### src/rtl/ps2_poly_note_mapper_if.sv
// ---------------------------------------------------------------------------
// ps2_poly_note_mapper_if
// Bundle between the PS/2 byte receiver side and the polyphonic note mapper.
//   code_valid   : one-cycle strobe, code holds a received scan-code byte
//   code         : PS/2 set-2 scan-code byte
//   sustain      : sustain pedal level (1 = hold)
//   voice_note   : per slot {sharp, octave[1:0], degree[2:0]}, slot i at [6i+5:6i]
//   voice_active : per slot sounding flag
//   evt_valid    : one-cycle pulse per note event
//   evt_on       : 1 = note-on, 0 = note-off (qualified by evt_valid)
//   evt_note     : note of the last event
//   overflow     : one-cycle pulse when a note was stolen or dropped
// master = byte source / consumer side, slave = the mapper.
// ---------------------------------------------------------------------------
interface ps2_poly_note_mapper_if #(
  parameter int NUM_VOICES = 4
);
  logic                      code_valid;
  logic [7:0]                code;
  logic                      sustain;
  logic [6*NUM_VOICES-1:0]   voice_note;
  logic [NUM_VOICES-1:0]     voice_active;
  logic                      evt_valid;
  logic                      evt_on;
  logic [5:0]                evt_note;
  logic                      overflow;

  modport master (
    output code_valid, code, sustain,
    input  voice_note, voice_active, evt_valid, evt_on, evt_note, overflow
  );

  modport slave (
    input  code_valid, code, sustain,
    output voice_note, voice_active, evt_valid, evt_on, evt_note, overflow
  );
endinterface

### src/rtl/ps2_poly_note_mapper.sv
// ---------------------------------------------------------------------------
// ps2_poly_note_mapper
// Parses PS/2 set-2 make/break/extended byte sequences, maps piano keys to
// 6-bit note codes and allocates them to NUM_VOICES voice slots, with
// typematic-repeat suppression, sustain pedal and optional voice stealing.
// Ports:
//   clk   : system clock
//   rst_n : asynchronous active-low reset
//   bus   : ps2_poly_note_mapper_if.slave (byte input, sustain, slot state,
//           note events, overflow pulse); all outputs are registered.
// ---------------------------------------------------------------------------
module ps2_poly_note_mapper #(
  parameter int NUM_VOICES   = 4,
  parameter bit ENABLE_STEAL = 1'b1,
  parameter int STEAL_PTR_W  = 3
) (
  input  logic                   clk,
  input  logic                   rst_n,
  ps2_poly_note_mapper_if.slave  bus
);

  typedef enum logic [1:0] {
    ST_IDLE    = 2'd0,
    ST_BRK     = 2'd1,
    ST_EXT     = 2'd2,
    ST_EXT_BRK = 2'd3
  } state_t;

  state_t                        state_r, state_nx_s;
  logic                          make_s, brk_s;
  logic [5:0]                    key_s;
  logic                          sustain_q_r, sus_fall_s;

  logic [NUM_VOICES-1:0][5:0]    note_r, note_nx_s;
  logic [NUM_VOICES-1:0]         active_r, active_nx_s;
  logic [NUM_VOICES-1:0]         held_r, held_nx_s;
  logic [NUM_VOICES-1:0]         match_s, free_oh_s, steal_oh_s;
  logic [STEAL_PTR_W-1:0]        steal_ptr_r, steal_ptr_nx_s;
  logic                          evt_valid_r, evt_valid_nx_s;
  logic                          evt_on_r, evt_on_nx_s;
  logic [5:0]                    evt_note_r, evt_note_nx_s;
  logic                          overflow_r, overflow_nx_s;

  // Scan code to {sharp, octave, degree}; 0 marks an unmapped code.
  function automatic logic [5:0] map_key(input logic [7:0] c);
    logic [5:0] k;
    case (c)
      8'h58: k = 6'h01;  8'h1C: k = 6'h02;  8'h1B: k = 6'h03;  8'h23: k = 6'h04;
      8'h2B: k = 6'h05;  8'h34: k = 6'h06;  8'h33: k = 6'h07;
      8'h3B: k = 6'h09;  8'h42: k = 6'h0A;  8'h4B: k = 6'h0B;  8'h4C: k = 6'h0C;
      8'h52: k = 6'h0D;  8'h5A: k = 6'h0E;  8'h6B: k = 6'h0F;
      8'h12: k = 6'h21;  8'h1A: k = 6'h22;  8'h22: k = 6'h23;  8'h21: k = 6'h24;
      8'h2A: k = 6'h25;  8'h32: k = 6'h26;  8'h31: k = 6'h27;
      default: k = 6'h00;
    endcase
    return k;
  endfunction

  assign key_s      = map_key(bus.code);
  assign sus_fall_s = sustain_q_r & ~bus.sustain;

  // Parser state register.
  always_ff @(posedge clk or negedge rst_n) begin
    if (!rst_n) begin
      state_r <= ST_IDLE;
    end else begin
      state_r <= state_nx_s;
    end
  end

  // Parser next-state decode; advances only on code_valid.
  always_comb begin
    state_nx_s = state_r;
    if (bus.code_valid) begin
      case (state_r)
        ST_IDLE: begin
          if (bus.code == 8'hF0)      state_nx_s = ST_BRK;
          else if (bus.code == 8'hE0) state_nx_s = ST_EXT;
          else                        state_nx_s = ST_IDLE;
        end
        ST_BRK:     state_nx_s = ST_IDLE;
        ST_EXT: begin
          if (bus.code == 8'hF0) state_nx_s = ST_EXT_BRK;
          else                   state_nx_s = ST_IDLE;
        end
        ST_EXT_BRK: state_nx_s = ST_IDLE;
        default:    state_nx_s = ST_IDLE;
      endcase
    end else begin
      state_nx_s = state_r;
    end
  end

  // Parser outputs: make/break requests for the current byte.
  always_comb begin
    make_s = 1'b0;
    brk_s  = 1'b0;
    if (bus.code_valid) begin
      case (state_r)
        ST_IDLE: make_s = (bus.code != 8'hF0) && (bus.code != 8'hE0);
        ST_BRK:  brk_s  = 1'b1;
        default: begin
          make_s = 1'b0;
          brk_s  = 1'b0;
        end
      endcase
    end else begin
      make_s = 1'b0;
      brk_s  = 1'b0;
    end
  end

  // Voice allocation: sustain release first, then make/break on the result.
  always_comb begin
    note_nx_s      = note_r;
    held_nx_s      = held_r;
    steal_ptr_nx_s = steal_ptr_r;
    evt_valid_nx_s = 1'b0;
    evt_on_nx_s    = evt_on_r;
    evt_note_nx_s  = evt_note_r;
    overflow_nx_s  = 1'b0;
    match_s        = '0;
    free_oh_s      = '0;
    steal_oh_s     = '0;

    // A released-but-sounding slot (held=0) stops when the pedal lifts.
    if (sus_fall_s) active_nx_s = active_r & held_r;
    else            active_nx_s = active_r;

    for (int i = 0; i < NUM_VOICES; i++) begin
      match_s[i]    = active_nx_s[i] && (note_r[i] == key_s);
      steal_oh_s[i] = (STEAL_PTR_W'(i) == steal_ptr_r);
    end
    // Descending scan so the lowest free index wins.
    for (int i = NUM_VOICES - 1; i >= 0; i--) begin
      if (!active_nx_s[i]) begin
        free_oh_s    = '0;
        free_oh_s[i] = 1'b1;
      end else begin
        free_oh_s = free_oh_s;
      end
    end

    if (make_s && (key_s != 6'h00)) begin
      if (|match_s) begin
        held_nx_s = held_nx_s | match_s;
      end else if ((|free_oh_s) || ENABLE_STEAL) begin
        if (!(|free_oh_s)) begin
          free_oh_s     = steal_oh_s;
          overflow_nx_s = 1'b1;
          if (steal_ptr_r == STEAL_PTR_W'(NUM_VOICES - 1)) steal_ptr_nx_s = '0;
          else                                             steal_ptr_nx_s = steal_ptr_r + STEAL_PTR_W'(1);
        end else begin
          steal_ptr_nx_s = steal_ptr_r;
        end
        for (int i = 0; i < NUM_VOICES; i++) begin
          if (free_oh_s[i]) note_nx_s[i] = key_s;
          else              note_nx_s[i] = note_nx_s[i];
        end
        active_nx_s    = active_nx_s | free_oh_s;
        held_nx_s      = held_nx_s | free_oh_s;
        evt_valid_nx_s = 1'b1;
        evt_on_nx_s    = 1'b1;
        evt_note_nx_s  = key_s;
      end else begin
        overflow_nx_s = 1'b1;
      end
    end else if (brk_s && (key_s != 6'h00) && (|match_s)) begin
      held_nx_s = held_nx_s & ~match_s;
      if (!bus.sustain) begin
        active_nx_s    = active_nx_s & ~match_s;
        evt_valid_nx_s = 1'b1;
        evt_on_nx_s    = 1'b0;
        evt_note_nx_s  = key_s;
      end else begin
        evt_valid_nx_s = 1'b0;
      end
    end else begin
      evt_valid_nx_s = 1'b0;
    end
  end

  // Slot state, pedal history and registered event outputs.
  always_ff @(posedge clk or negedge rst_n) begin
    if (!rst_n) begin
      note_r      <= '0;
      active_r    <= '0;
      held_r      <= '0;
      steal_ptr_r <= '0;
      sustain_q_r <= 1'b0;
      evt_valid_r <= 1'b0;
      evt_on_r    <= 1'b0;
      evt_note_r  <= 6'h00;
      overflow_r  <= 1'b0;
    end else begin
      note_r      <= note_nx_s;
      active_r    <= active_nx_s;
      held_r      <= held_nx_s;
      steal_ptr_r <= steal_ptr_nx_s;
      sustain_q_r <= bus.sustain;
      evt_valid_r <= evt_valid_nx_s;
      evt_on_r    <= evt_on_nx_s;
      evt_note_r  <= evt_note_nx_s;
      overflow_r  <= overflow_nx_s;
    end
  end

  assign bus.voice_note   = note_r;
  assign bus.voice_active = active_r;
  assign bus.evt_valid    = evt_valid_r;
  assign bus.evt_on       = evt_on_r;
  assign bus.evt_note     = evt_note_r;
  assign bus.overflow     = overflow_r;

endmodule

### src/flat_wrapper.sv
// flat-port wrapper written by rule: the top's interface ports become plain ports
module ps2_poly_note_mapper_flat 
#(
  parameter int NUM_VOICES   = 4,
  parameter bit ENABLE_STEAL = 1'b1,
  parameter int STEAL_PTR_W  = 3
)
  (clk, rst_n, bus_code_valid, bus_code, bus_sustain, bus_voice_note, bus_voice_active, bus_evt_valid, bus_evt_on, bus_evt_note, bus_overflow);
  ps2_poly_note_mapper_if #(.NUM_VOICES(NUM_VOICES)) bus_i ();
  input  logic clk;
  input  logic rst_n;
  input wire logic [$bits(bus_i.code_valid)-1:0] bus_code_valid;
  input wire logic [$bits(bus_i.code)-1:0] bus_code;
  input wire logic [$bits(bus_i.sustain)-1:0] bus_sustain;
  output wire logic [$bits(bus_i.voice_note)-1:0] bus_voice_note;
  output wire logic [$bits(bus_i.voice_active)-1:0] bus_voice_active;
  output wire logic [$bits(bus_i.evt_valid)-1:0] bus_evt_valid;
  output wire logic [$bits(bus_i.evt_on)-1:0] bus_evt_on;
  output wire logic [$bits(bus_i.evt_note)-1:0] bus_evt_note;
  output wire logic [$bits(bus_i.overflow)-1:0] bus_overflow;
  assign bus_i.code_valid = bus_code_valid;
  assign bus_i.code = bus_code;
  assign bus_i.sustain = bus_sustain;
  assign bus_voice_note = bus_i.voice_note;
  assign bus_voice_active = bus_i.voice_active;
  assign bus_evt_valid = bus_i.evt_valid;
  assign bus_evt_on = bus_i.evt_on;
  assign bus_evt_note = bus_i.evt_note;
  assign bus_overflow = bus_i.overflow;
  ps2_poly_note_mapper #(.NUM_VOICES(NUM_VOICES), .ENABLE_STEAL(ENABLE_STEAL), .STEAL_PTR_W(STEAL_PTR_W)) u_core (.clk(clk), .rst_n(rst_n), .bus(bus_i));
endmodule
### config.mk
export PLATFORM = asap7
export DESIGN_NAME = ps2_poly_note_mapper_flat
export DESIGN_NICKNAME = d
export VERILOG_FILES = /design/src/rtl/ps2_poly_note_mapper_if.sv /design/src/rtl/ps2_poly_note_mapper.sv /design/src/flat_wrapper.sv
export SDC_FILE = /design/constraint.sdc
export NUM_CORES = 1
export LEC_CHECK = 0
export ABC_CLOCK_PERIOD_IN_PS = 610
export BUFFER_PORTS_ARGS = -buffer_cell BUFx2_ASAP7_75t_R
export CORE_ASPECT_RATIO = 0.8
export CORE_MARGIN = 1
export CORE_UTILIZATION = 58
export CORNER = TC
export CTS_BUF_LIST = BUFx8_ASAP7_75t_R
export DETAILED_ROUTE_END_ITERATION = 10
export PLACE_DENSITY = 0.91
export SYNTH_ARGS = -nofsm -noshare
export SYNTH_HDL_FRONTEND = slang
export SYNTH_SLANG_ARGS = --single-unit
### constraint.sdc
# times in ps, capacitances in fF
create_clock -name clk -period 610 [get_ports clk]
set_input_delay 0 -clock clk [delete_from_list [all_inputs] [get_ports clk]]
set_output_delay 0 -clock clk [all_outputs]
set_load 2 [all_outputs]
==> Word level (Yosys, flattened, before mapping) <==
Index checks and enable logic that the tools add are counted.
W data, S select, Z words.
{ "word_totals": {"ff_bits": 47, "elab_cells": 124} }
{ "classes": {"add_sub_neg": 1, "n_reduce_logical": 21, "n_mux": 40, "n_eq_ne": 38, "bitwise_logic": 11} }
{ "ops": {"columns": ["cell", "count"], "rows": [
  ["$pmux W6 S21", 1],
  ["$eq A8 B6 Y1 const B", 10],
  ["$mux W4", 15],
  ["$eq A8 B7 Y1 const B", 7],
  ["$eq A8 B5 Y1 const B", 4],
  ["$eq A6 B6 Y1", 4],
  ["$mux W6", 4],
  ["$reduce_and A3 Y1", 6],
  ["$eq A8 B8 Y1 const B", 2],
  ["$ne A8 B8 Y1 const B", 2],
  ["$mux W1", 15],
  ["$and A4 B4 Y4", 3],
  ["$or A4 B4 Y4", 3],
  ["$logic_and A1 B1 Y1", 8],
  ["$reduce_or A4 Y1", 2],
  ["$eq A2 B3 Y1 const A", 2],
  ["$mux W2", 3],
  ["$pmux W2 S3", 1],
  ["$reduce_bool A6 Y1", 1],
  ["$eq A2 B2 Y1 const B", 2],
  ["$not A4 Y4", 1],
  ["$add A3 B1 Y3 const B", 1],
  ["$eq A1 B3 Y1 const A", 1],
  ["$eq A3 B2 Y1 const B", 1],
  ["10 further kinds", 12]
]} }

==> Longest topological paths before layout <==
Gate-level depths: netlist (run 1).
{ "depth": {"depth_word": 14, "ltp_mapped": 15, "ltp_nobuf": 11} }

==> Worst setup path before layout (run 1) <==
No wires, ideal clock.
{ "synth_timing": {"path_kind": "input -> register", "from": "input bus_code[4]", "to": "register u_core.note_r (netlist bit u_core.bus.voice_note[20])", "slack_ps": 168.9, "path_buffers": 3, "cell_stages": 14, "setup_time_ps": 18.8, "t_arrival_ps": 422.3, "cell_sequence": "BUFx6f -> INVx2 -> AND3x1 -> AO32x1 -> AOI211x1 -> XNOR2x1 -> OA211x2 -> AND3x1 -> OR5x1 -> BUFx6f -> OR5x1 -> BUFx6f -> NAND2x1 -> OA21x2"} }
{ "synth_via": {"elab_chain_len": 7, "word_cells_on_any_way": 40} }
{ "synth_rtl": {"columns": ["item", "line", "source"], "rows": [
  ["start: declaration", "flat_wrapper.sv:13", "input wire logic [$bits(bus_i.code)-1:0] bus_code;"],
  ["$eq A8 B6 Y1, or another cell as far along", "ps2_poly_note_mapper.sv:47", "case (c)"],
  ["$pmux W6 S21", "ps2_poly_note_mapper.sv:47", null],
  ["$eq A6 B6 Y1", "ps2_poly_note_mapper.sv:131", "match_s[i] = active_nx_s[i] && (note_r[i] == key_s);"],
  ["$logic_and A1 B1 Y1", "ps2_poly_note_mapper.sv:131", null],
  ["$reduce_or A4 Y1", "ps2_poly_note_mapper.sv:145", "if (|match_s) begin"],
  ["$not A1 Y1 (no line)", null, null],
  ["$reduce_and A3 Y1 (no line)", null, null],
  ["end signal: assignment", "ps2_poly_note_mapper.sv:196", "note_r <= note_nx_s;"],
  ["end: declaration", "ps2_poly_note_mapper.sv:34", "logic [NUM_VOICES-1:0][5:0] note_r, note_nx_s;"]
]} }
Parallel ways exist; a longest one is shown, timed or not.
A chain may end at the register's enable or synchronous reset.

==> Worst setup path in the final report (run 1) <==
{ "layout_timing": {"from": "input bus_code[0]", "to": "register u_core.held_r[3]"} }
{ "layout_via": {"elab_chain_len": 8, "word_cells_on_any_way": 47} }
{ "layout_rtl": {"columns": ["item", "line", "source"], "rows": [
  ["$eq A8 B6 Y1, or another cell as far along", "ps2_poly_note_mapper.sv:47", null],
  ["$pmux W6 S21", "ps2_poly_note_mapper.sv:47", null],
  ["$eq A6 B6 Y1", "ps2_poly_note_mapper.sv:131", null],
  ["$logic_and A1 B1 Y1", "ps2_poly_note_mapper.sv:131", null],
  ["$not A4 Y4", "ps2_poly_note_mapper.sv:169", "held_nx_s = held_nx_s & ~match_s;"],
  ["$and A4 B4 Y4", "ps2_poly_note_mapper.sv:169", null],
  ["$mux W4", "ps2_poly_note_mapper.sv:168", "end else if (brk_s && (key_s != 6'h00) && (|match_s)) begin"],
  ["$mux W4", "ps2_poly_note_mapper.sv:144", "if (make_s && (key_s != 6'h00)) begin"],
  ["end signal: assignment", "ps2_poly_note_mapper.sv:198", "held_r <= held_nx_s;"],
  ["end: declaration", "ps2_poly_note_mapper.sv:36", "logic [NUM_VOICES-1:0] held_r, held_nx_s;"]
]} }
Parallel ways exist; a longest one is shown, timed or not. The select of a mux whose other input is x is not followed.

==> flow_summary.ini, run 1 <==
[die]
die_h_um = 9.77
io_pins = 49
row_count = 28
start_util_pct = 59.9
core_area_um2 = 73.1
die_area_um2 = 114
die_w_um = 11.7

[layout]
final_nets = 426
postLayoutCellArea_um2 = 50.0
diodes = 0
fillCellCount = 414
drive_gt1_share_pct = 35.0
area_growth_syn_to_layout_pct = 14.2

[sta]
timing.fmax_ghz = 2.02
timing.setup.tns_ps = 0
fin_skew_ps = 2.89
rsz0062_at_grt = no
whs_ps = -2.18
fin_crit_ps = 496
setup_violations = 0
tightest_slew_ps = 193
hold_viol = 5
finalCritPeriodShare_pct = 81.2
maxSlewHeadroom_pct = 39.6
drv_slew = 0
finalWorstSetupSlack_ps = 114

[worst_setup_path]
reg2reg_from = u_core.sustain_q_r$_DFF_PN0_
cp_max_fo = 12
critical_path.max_stage_delay_ps = 92
cp_cell_sequence = BUFx2 > NOR2x1 > AND3x1 > AO222x2 > OR4x2 > XNOR2x1 > OA211x2 > AND3x1 > OR5x1 > OR5x1 > OA211x2 > INVx2
arrival_ps = 527
critPathKind = in2reg
worstRegToRegCells = 10
rr_endpoint = u_core.held_r[3]$_DFFE_PN0P_
path_buf_inv = 2
rrSetupSlack_ps = 129
end_kind = flip-flop
slowest_stage = OR5x1
worstSetupStartpointType = primary input
worstPathRequired_ps = 641
crit_family = simple AND/OR/NAND/NOR gates

[synth]
async_reset_ff_share_pct = 100
syn_area_per_cell_um2 = 0.131
synth_flop_cell = DFFASRHQNx1
netlist_area_um2 = 43.8
ys_ff_latch = 42
seq_area_frac_synth_pct = 36.4
synth.distinct_cells = 39
synthCells = 333
synth_warnings = 1

[run_status]
status = finished, violations left
violations = negative hold slack

[placed_design]
dpl_worst_slack_ps = 70.1
place_hpwl_um = 664
port-buffer-count = 43
place.gp.congestion = 0.616
place_area_um2 = 48.5

[routing]
drt_iter0_drc = 135
antenna_left = 0
vias_per_cell = 6.94
first_pass_iters = 4
wl_um = 863
wl_per_cell_um = 1.84
route.detailed.drc = 0
vias = 3262

[cts]
tritoncts = done
cts_sinks = 42
cts_max_path_buffers = 2
clkTransAtPathRegs_ps = 17
clkLatencyLatePin_ps = 48
cts_setup_buffers = 0
cts_buffers = 5
cts-htree-levels = 2
root_buffer = BUFx8

[power_and_ir_drop]
total_power_uw = 233
power.density_mw_per_mm2 = 4670
p_leak_nw = 42.8
peakVddDrop_uv = 1840

[flow_run]
cap_violations = 0

[global_routing]
grt_max_degree = 43
grt_usage_pct = 9.35
overflow = 0
grt_pass1_wl_mm = 1.41
grt_pass1_vias = 3094

[min_path]
hp-class = in2async
==> routing by layer <==
layer  vias to the layer above  global-route usage [%]  wire length [µm]
M7                           -                       0                 0
M6                           0                       0                 0
M5                           2                    1.66                21
M4                          37                    3.27               136
M3                         303                    18.2               416
M2                        1693                    22.7               288
M1                        1227                       -                 -
==> registers in the layout, summed over array words and instances, names as in the netlist <==
register,cells
u_core.bus.voice_note,20
u_core.bus.evt_note,5
u_core.bus.voice_active,4
u_core.held_r,4
u_core.steal_ptr_r,3
u_core.state_r,2
u_core.bus.evt_on,1
u_core.bus.evt_valid,1
u_core.bus.overflow,1
u_core.sustain_q_r,1
==> cells in the mapped netlist, drive strengths merged, types with 5 or more instances <==
library cell | n | area share [%]
AND2 | 12 | 2.4
AND3 | 25 | 5.1
AND4 | 9 | 2.1
AO21 | 17 | 3.4
AO32 | 8 | 2.1
AOI21 | 5 | 1.3
BUF | 19 | 4.6
DFFASRHQN | 42 | 36
INV | 57 | 5.9
NAND2 | 24 | 4.8
NAND3 | 5 | 1.8
NOR2 | 9 | 2.1
OA21 | 30 | 7.0
OA211 | 7 | 1.9
OR2 | 10 | 2.0
OR3 | 5 | 1.0
OR4 | 6 | 1.4
XNOR2 | 20 | 7.5
==> power breakdown <==
part	internal, mW	leakage, nW	switching, mW
Sequential	0.0831	7.47	0.00910
Combinational	0.0382	33.8	0.0422
Clock	0.0341	1.51	0.0267
==> cells by family (layout without fill, tap and decap cells) <==
group                     after synthesis  in the layout  share of synthesized area, %
and+or+nand+nor                       112            112                          24.6
buffers and inverters                  76            112                          10.5
AOI/OAI and AO/OA                      79             79                          20.1
xor gates and xnor gates               22             22                          8.23
other                                   2             47                         0.200
DFF                                    42             42                          36.4
==> final cells by class <==
class | instances | area (µm²) | area share [%]
Inverter | 57 | 2.60 | 5.19
Tap cell | 56 | 1.63 | 3.27
Sequential cell | 42 | 15.9 | 31.8
Clock inverter | 1 | 0.0729 | 0.146
Clock buffer | 6 | 1.05 | 2.10
Timing Repair Buffer | 48 | 3.50 | 7.00
Multi-Input combinational cell | 213 | 23.2 | 46.4
Tie cell | 47 | 2.06 | 4.11
==> through the flow <==
step | utilization, % | hold WS [ps] | std cells
6_report | 68.4 | -2.18 | 470
5_1_grt | 68.4 | 4.49 | 470
4_1_cts | 68.4 | 2.77 | 470
3_5_place_dp | 66.4 | 18.3 | 458
3_3_place_gp | 66.4 | 17.6 | 458
2_1_floorplan | - | -21.2 | 378
==> repair_timing <==
| item | CTS | global route |
|---|---|---|
| setup endpoints to repair | 0 | 0 |
| hold buffers | 5 | 0 |
| gates resized for setup | 0 | 0 |
| endpoints found under the hold margin | 47 | 0 |
==> worst max path at each step <==
stage,from,endpoint,slack (ps),cells after the start
floorplan,bus_code[4],u_core.bus.voice_note[20]$_DFFE_PN0P_,169,14
global placement,bus_code[3],u_core.held_r[3]$_DFFE_PN0P_,81,12
detailed placement,bus_code[0],u_core.held_r[3]$_DFFE_PN0P_,70,12
CTS,bus_code[0],u_core.held_r[3]$_DFFE_PN0P_,119,12
global route,bus_code[0],u_core.held_r[3]$_DFFE_PN0P_,104,12
finish,bus_code[0],u_core.held_r[3]$_DFFE_PN0P_,114,12
==> cell usage in the layout, fill, tap and decap left out, drive strengths merged, types with 10 or more instances in the layout <==
| cell type | netlist | routed |
|---|---|---|
| NAND2 | 24 | 24 |
| TIEHI | 1 | 42 |
| XNOR2 | 20 | 20 |
| AND2 | 12 | 12 |
| OR2 | 10 | 10 |
| INV | 57 | 58 |
| AND3 | 25 | 25 |
| DFFASRHQN | 42 | 42 |
| OA21 | 30 | 30 |
| BUF | 19 | 54 |
| AO21 | 17 | 17 |
Note: power is estimated with default switching activity, not from simulation.
==> inputs of run 2 (changes only) <==
ABC_CLOCK_PERIOD_IN_PS = 440   (was 610)
CORE_UTILIZATION = 54   (was 58)
PLACE_DENSITY = 0.89   (was 0.91)
clock period = 440 ps   (was 610 ps; I/O delays follow)
==> flow_summary.ini, run 2 (synthesized netlist as in run 1, its figures left out) <==
[routing]
vias_per_cell = 6.90
vias = 3541
drt_iter0_drc = 131
first_pass_iters = 4
antenna_left = 0
route.detailed.drc = 0
wl_per_cell_um = 1.81
wl_um = 931

[cts]
cts_sinks = 42
cts-htree-levels = 2
tritoncts = done
cts_max_path_buffers = 2
clkLatencyLatePin_ps = 48
post_cts_resized = 0
cts_setup_buffers = 0
root_buffer = BUFx8
clkTransAtPathRegs_ps = 16
cts_buffers = 5
postCtsHoldBufs = 4

[die]
io_pins = 49
die_w_um = 12.1
die_area_um2 = 121
core_area_um2 = 78.2
row_count = 29
die_h_um = 10.1
start_util_pct = 56.0

[power_and_ir_drop]
switching_share_pct = 33.3
p_leak_nw = 50.5
power.density_mw_per_mm2 = 6220
p_comb_share_pct = 36.6
peakVddDrop_uv = 2560
p_clk_share_pct = 25.3
p_sw_uw = 112
p_int_uw = 224
seq_power_share_pct = 38.1

[run_status]
violations = negative hold slack
status = finished, violations left

[worst_setup_path]
slowest_stage = OR5x1
cp_max_fo = 10
worstSetupStartpointType = primary input
critPathKind = in2reg
worst_path_most_repeated_cell = OA21x2
cp_cell_sequence = BUFx2 > NOR2x2 > AND3x1 > AO222x2 > OR4x2 > BUFx6f > OA21x2 > OA21x2 > AND3x1 > OR5x1 > OR5x1 > BUFx6f > NAND2x1 > OA21x2
arrival_ps = 451
critical_path.max_stage_delay_ps = 60
worstPathRequired_ps = 471
end_kind = flip-flop

[layout]
layout_commonest_cell = INVx1
layout_common_cells = INVx1, BUFx2, DFFASRHQNx1, TIEHIx1, BUFx3
postLayoutCellArea_um2 = 54.0
drive_gt1_share_pct = 40.9
fillCellCount = 391
ff_latch_area_um2 = 15.9
largest_register_ffs = 20
multi_input_area_um2 = 23.2
final_nets = 466
area_growth_syn_to_layout_pct = 23.4
diodes = 0

[placed_design]
place_area_um2 = 52.6
place.gp.congestion = 0.593
port-buffer-count = 43
place_hpwl_um = 739

[flow_run]
cap_violations = 0

[sta]
fin_crit_ps = 421
hold_viol = 12
timing.fmax_ghz = 2.38
drv_slew = 0
setup_violations = 0
finalCritPeriodShare_pct = 95.6
maxSlewHeadroom_pct = 38.4
rsz0062_at_grt = no
tightest_slew_ps = 197
timing.setup.tns_ps = 0
fin_skew_ps = 2.84
whs_ps = -5.74

[global_routing]
overflow = 0
grt_pass1_vias = 3258
m4_usage_pct = 2.37
top_usage_layer = M2
use_m3_pct = 19.3
grt_pass1_wl_mm = 1.49
grt_max_degree = 43
grt_usage_pct = 9.29
grtUsagem2_pct = 21.7

[min_path]
hp-class = in2async
## run 2: cell count changes in the layout (fill, tap and decap cells not counted)
cell | before | now
NOR2x1 | 7 | 6
BUFx2 | 48 | 47
INVx3 | 1 | 0
INVx1 | 52 | 53
INVx2 | 4 | 5
BUFx6f | 0 | 6
BUFx3 | 0 | 35
NOR2x2 | 2 | 3
## run 2: path summary, 6_finish.rpt
kind | start | end | slack [ps] | cells past startpoint
hold reg to reg | u_core.bus.evt_on$_DFFE_PN0P_ | u_core.bus.evt_on$_DFFE_PN0P_ | 58 | 1
setup reg to reg | u_core.sustain_q_r$_DFF_PN0_ | u_core.bus.voice_note[19]$_DFFE_PN0P_ | 41 | 11
min in group clk | bus_code_valid | u_core.state_r[0]$_DFFE_PN0P_ | 0.7 | 4
setup / recovery | bus_code[0] | u_core.bus.voice_note[19]$_DFFE_PN0P_ | 19 | 14
max in group asynchronous | rst_n | u_core.bus.voice_note[11]$_DFFE_PN0P_ | 395 | 2
hold / removal | rst_n | u_core.bus.overflow$_DFF_PN0_ | -6 | 2
## run 2: cell type report
type / count / area share (%)
clock buffer: 6 / 1.94
clock inverter: 2 / 0.189
inverter: 57 / 4.80
multi-input combinational: 213 / 43.0
sequential: 42 / 29.5
tap: 58 / 3.13
tie: 47 / 3.81
timing repair buffer: 88 / 13.6
## run 2: power groups by stage
stage | clock network (mW) | registers, mW | logic, mW
after floorplan | 0 | 0.128 | 0.0866
after global placement | 0 | 0.130 | 0.120
after detailed placement | 0 | 0.130 | 0.122
after CTS | 0.0850 | 0.128 | 0.123
after global routing | 0.0883 | 0.129 | 0.129
final | 0.0850 | 0.128 | 0.123
## run 2: layer usage
| layer | routed length (µm) | share of wire (%) | vias to the layer above |
|---|---|---|---|
| M4 | 108 | 12 | 33 |
| M2 | 335 | 36 | 1903 |
| M1 | - | - | 1308 |
| M7 | 0 | 0 | - |
| M5 | 20 | 2.1 | 2 |
| M3 | 461 | 50 | 295 |
| M6 | 4 | 0.43 | 0 |
## run 2: stage by stage
| stage | setup slack, ps | util, % | instances | total power [mW] |
|---|---|---|---|---|
| CTS | 24.4 | 69.1 | 513 | 0.336 |
| finish | 19.5 | 69.1 | 513 | 0.336 |
| detailed placement | -24.1 | 67.2 | 501 | 0.252 |
| global route | 12.5 | 69.1 | 513 | 0.346 |
| global placement | -15.1 | 67.2 | 501 | 0.249 |
| floorplan | 0.884 | - | 378 | 0.215 |
## run 2: critical path, delay by kind of cell
kind	cells	cell delay, ps
and+or+nand+nor	7	255
AOI/OAI and AO/OA	4	107
buffers and inverters	3	82
==> inputs of run 3 (changes only) <==
PLACE_DENSITY = 0.79   (was 0.89)
==> flow_summary.ini, run 3 (synthesized netlist as in run 1, its figures left out) <==
[run_status]
status = finished, violations left
violations = negative hold slack

[cts]
cts_setup_buffers = 0
clkTransAtPathRegs_ps = 17
root_buffer = BUFx8
tritoncts = done
postCtsHoldBufs = 4
post_cts_resized = 0
cts-htree-levels = 2
cts_max_path_buffers = 2
cts_sinks = 42
cts_buffers = 5
clkLatencyLatePin_ps = 49

[power_and_ir_drop]
p_leak_nw = 50.8
peakVddDrop_uv = 2680
total_power_uw = 330
power.density_mw_per_mm2 = 6090

[sta]
maxSlewHeadroom_pct = 42.7
setup_violations = 0
tightest_slew_ps = 183
drv_slew = 0
whs_ps = -2.17
timing.fmax_ghz = 2.36
fin_crit_ps = 423
hold_viol = 7
finalCritPeriodShare_pct = 96.2
fin_skew_ps = 2.95
rsz0062_at_grt = no
timing.setup.tns_ps = 0

[layout]
postLayoutCellArea_um2 = 54.2
area_growth_syn_to_layout_pct = 23.8
largest_register_ffs = 20
layout_commonest_cell = INVx1
diodes = 0
drive_gt1_share_pct = 41.5
layout_common_cells = INVx1, BUFx2, DFFASRHQNx1, TIEHIx1, BUFx3
final_nets = 470

[min_path]
hp-class = in2async

[worst_setup_path]
critPathKind = in2reg
arrival_ps = 455
worstPathRequired_ps = 471
cp_max_fo = 7
end_kind = flip-flop
critical_path.max_stage_delay_ps = 62
rrSetupSlack_ps = 41
cp_cell_sequence = BUFx2 > BUFx6f > AND4x1 > AO32x1 > AOI211x1 > XNOR2x1 > OA211x2 > AND3x1 > OR5x1 > BUFx3 > OR3x1 > NAND2x1 > OA21x2
worstSetupStartpointType = primary input
slowest_stage = OR5x1

[routing]
route.m4.wl_um = 106
m2_length_um = 337
drt_iter0_drc = 102
antenna_left = 0
wl_per_cell_um = 1.75
vias_per_cell = 6.79
dr_wl_m3_um = 425
wl_um = 901
route.detailed.drc = 0
vias = 3505
first_pass_iters = 4

[flow_run]
cap_violations = 0

[global_routing]
grt_usage_pct = 9.18
grt_pass1_wl_mm = 1.46
overflow = 0
grt_pass1_vias = 3202
grt_max_degree = 43

[placed_design]
port-buffer-count = 43
place.gp.congestion = 0.603
place_hpwl_um = 719
place_area_um2 = 52.9

[die]
io_pins = 49
core_area_um2 = 78.2
start_util_pct = 56.0
die_h_um = 10.1
row_count = 29
die_area_um2 = 121
die_w_um = 12.1
run 3: critical path, delay by kind of cell:
family          cells  cell delay [ps]
compound gates      4              147
buf+inv             3               68
xor+xnor            1               37
simple gates        5              198
run 3: power by group:
group | internal, mW | switching [mW]
combinational | 0.0637 | 0.0611
sequential | 0.115 | 0.0128
clock | 0.0399 | 0.0376
run 3: final timing paths:
| check | start | endpoint | cells past startpoint |
|---|---|---|---|
| worst max-delay path | bus_code[6] | u_core.bus.voice_note[9]$_DFFE_PN0P_ | 13 |
| max in group asynchronous | rst_n | u_core.bus.voice_note[20]$_DFFE_PN0P_ | 2 |
| min in group clk | bus_code_valid | u_core.state_r[0]$_DFFE_PN0P_ | 4 |
| worst max register to register | u_core.sustain_q_r$_DFF_PN0_ | u_core.bus.voice_note[9]$_DFFE_PN0P_ | 11 |
| worst min-delay path | rst_n | u_core.bus.voice_active[2]$_DFF_PN0_ | 2 |
| worst min register to register | u_core.bus.evt_on$_DFFE_PN0P_ | u_core.bus.evt_on$_DFFE_PN0P_ | 1 |
run 3: cell type report:
class	instances	area (µm²)
clock buffer	5	0.875
fill	435	24.0
tie	47	2.06
timing repair buffer	92	7.71
tap	58	1.69
inverter	57	2.60
clock inverter	2	0.117
multi-input combinational	213	23.2
sequential	42	15.9
run 3: layer usage:
metal / GRT usage (%) / vias to the layer above / share of wire (%)
M1: - / 1317 / -
M2: 21.4 / 1871 / 37
M3: 17.8 / 270 / 47
M4: 3.19 / 47 / 12
M5: 2.39 / 0 / 3.6
M6: 0 / 0 / 0
M7: 0 / - / 0
run 3: stage by stage:
stage,util (%),worst slack [ps],instances
after floorplan,-,0.884,378
after global placement,67.7,-16.8,505
after detailed placement,67.7,-30.5,505
after CTS,69.3,18.9,516
after global routing,69.3,4.46,516
final,69.3,16.5,516
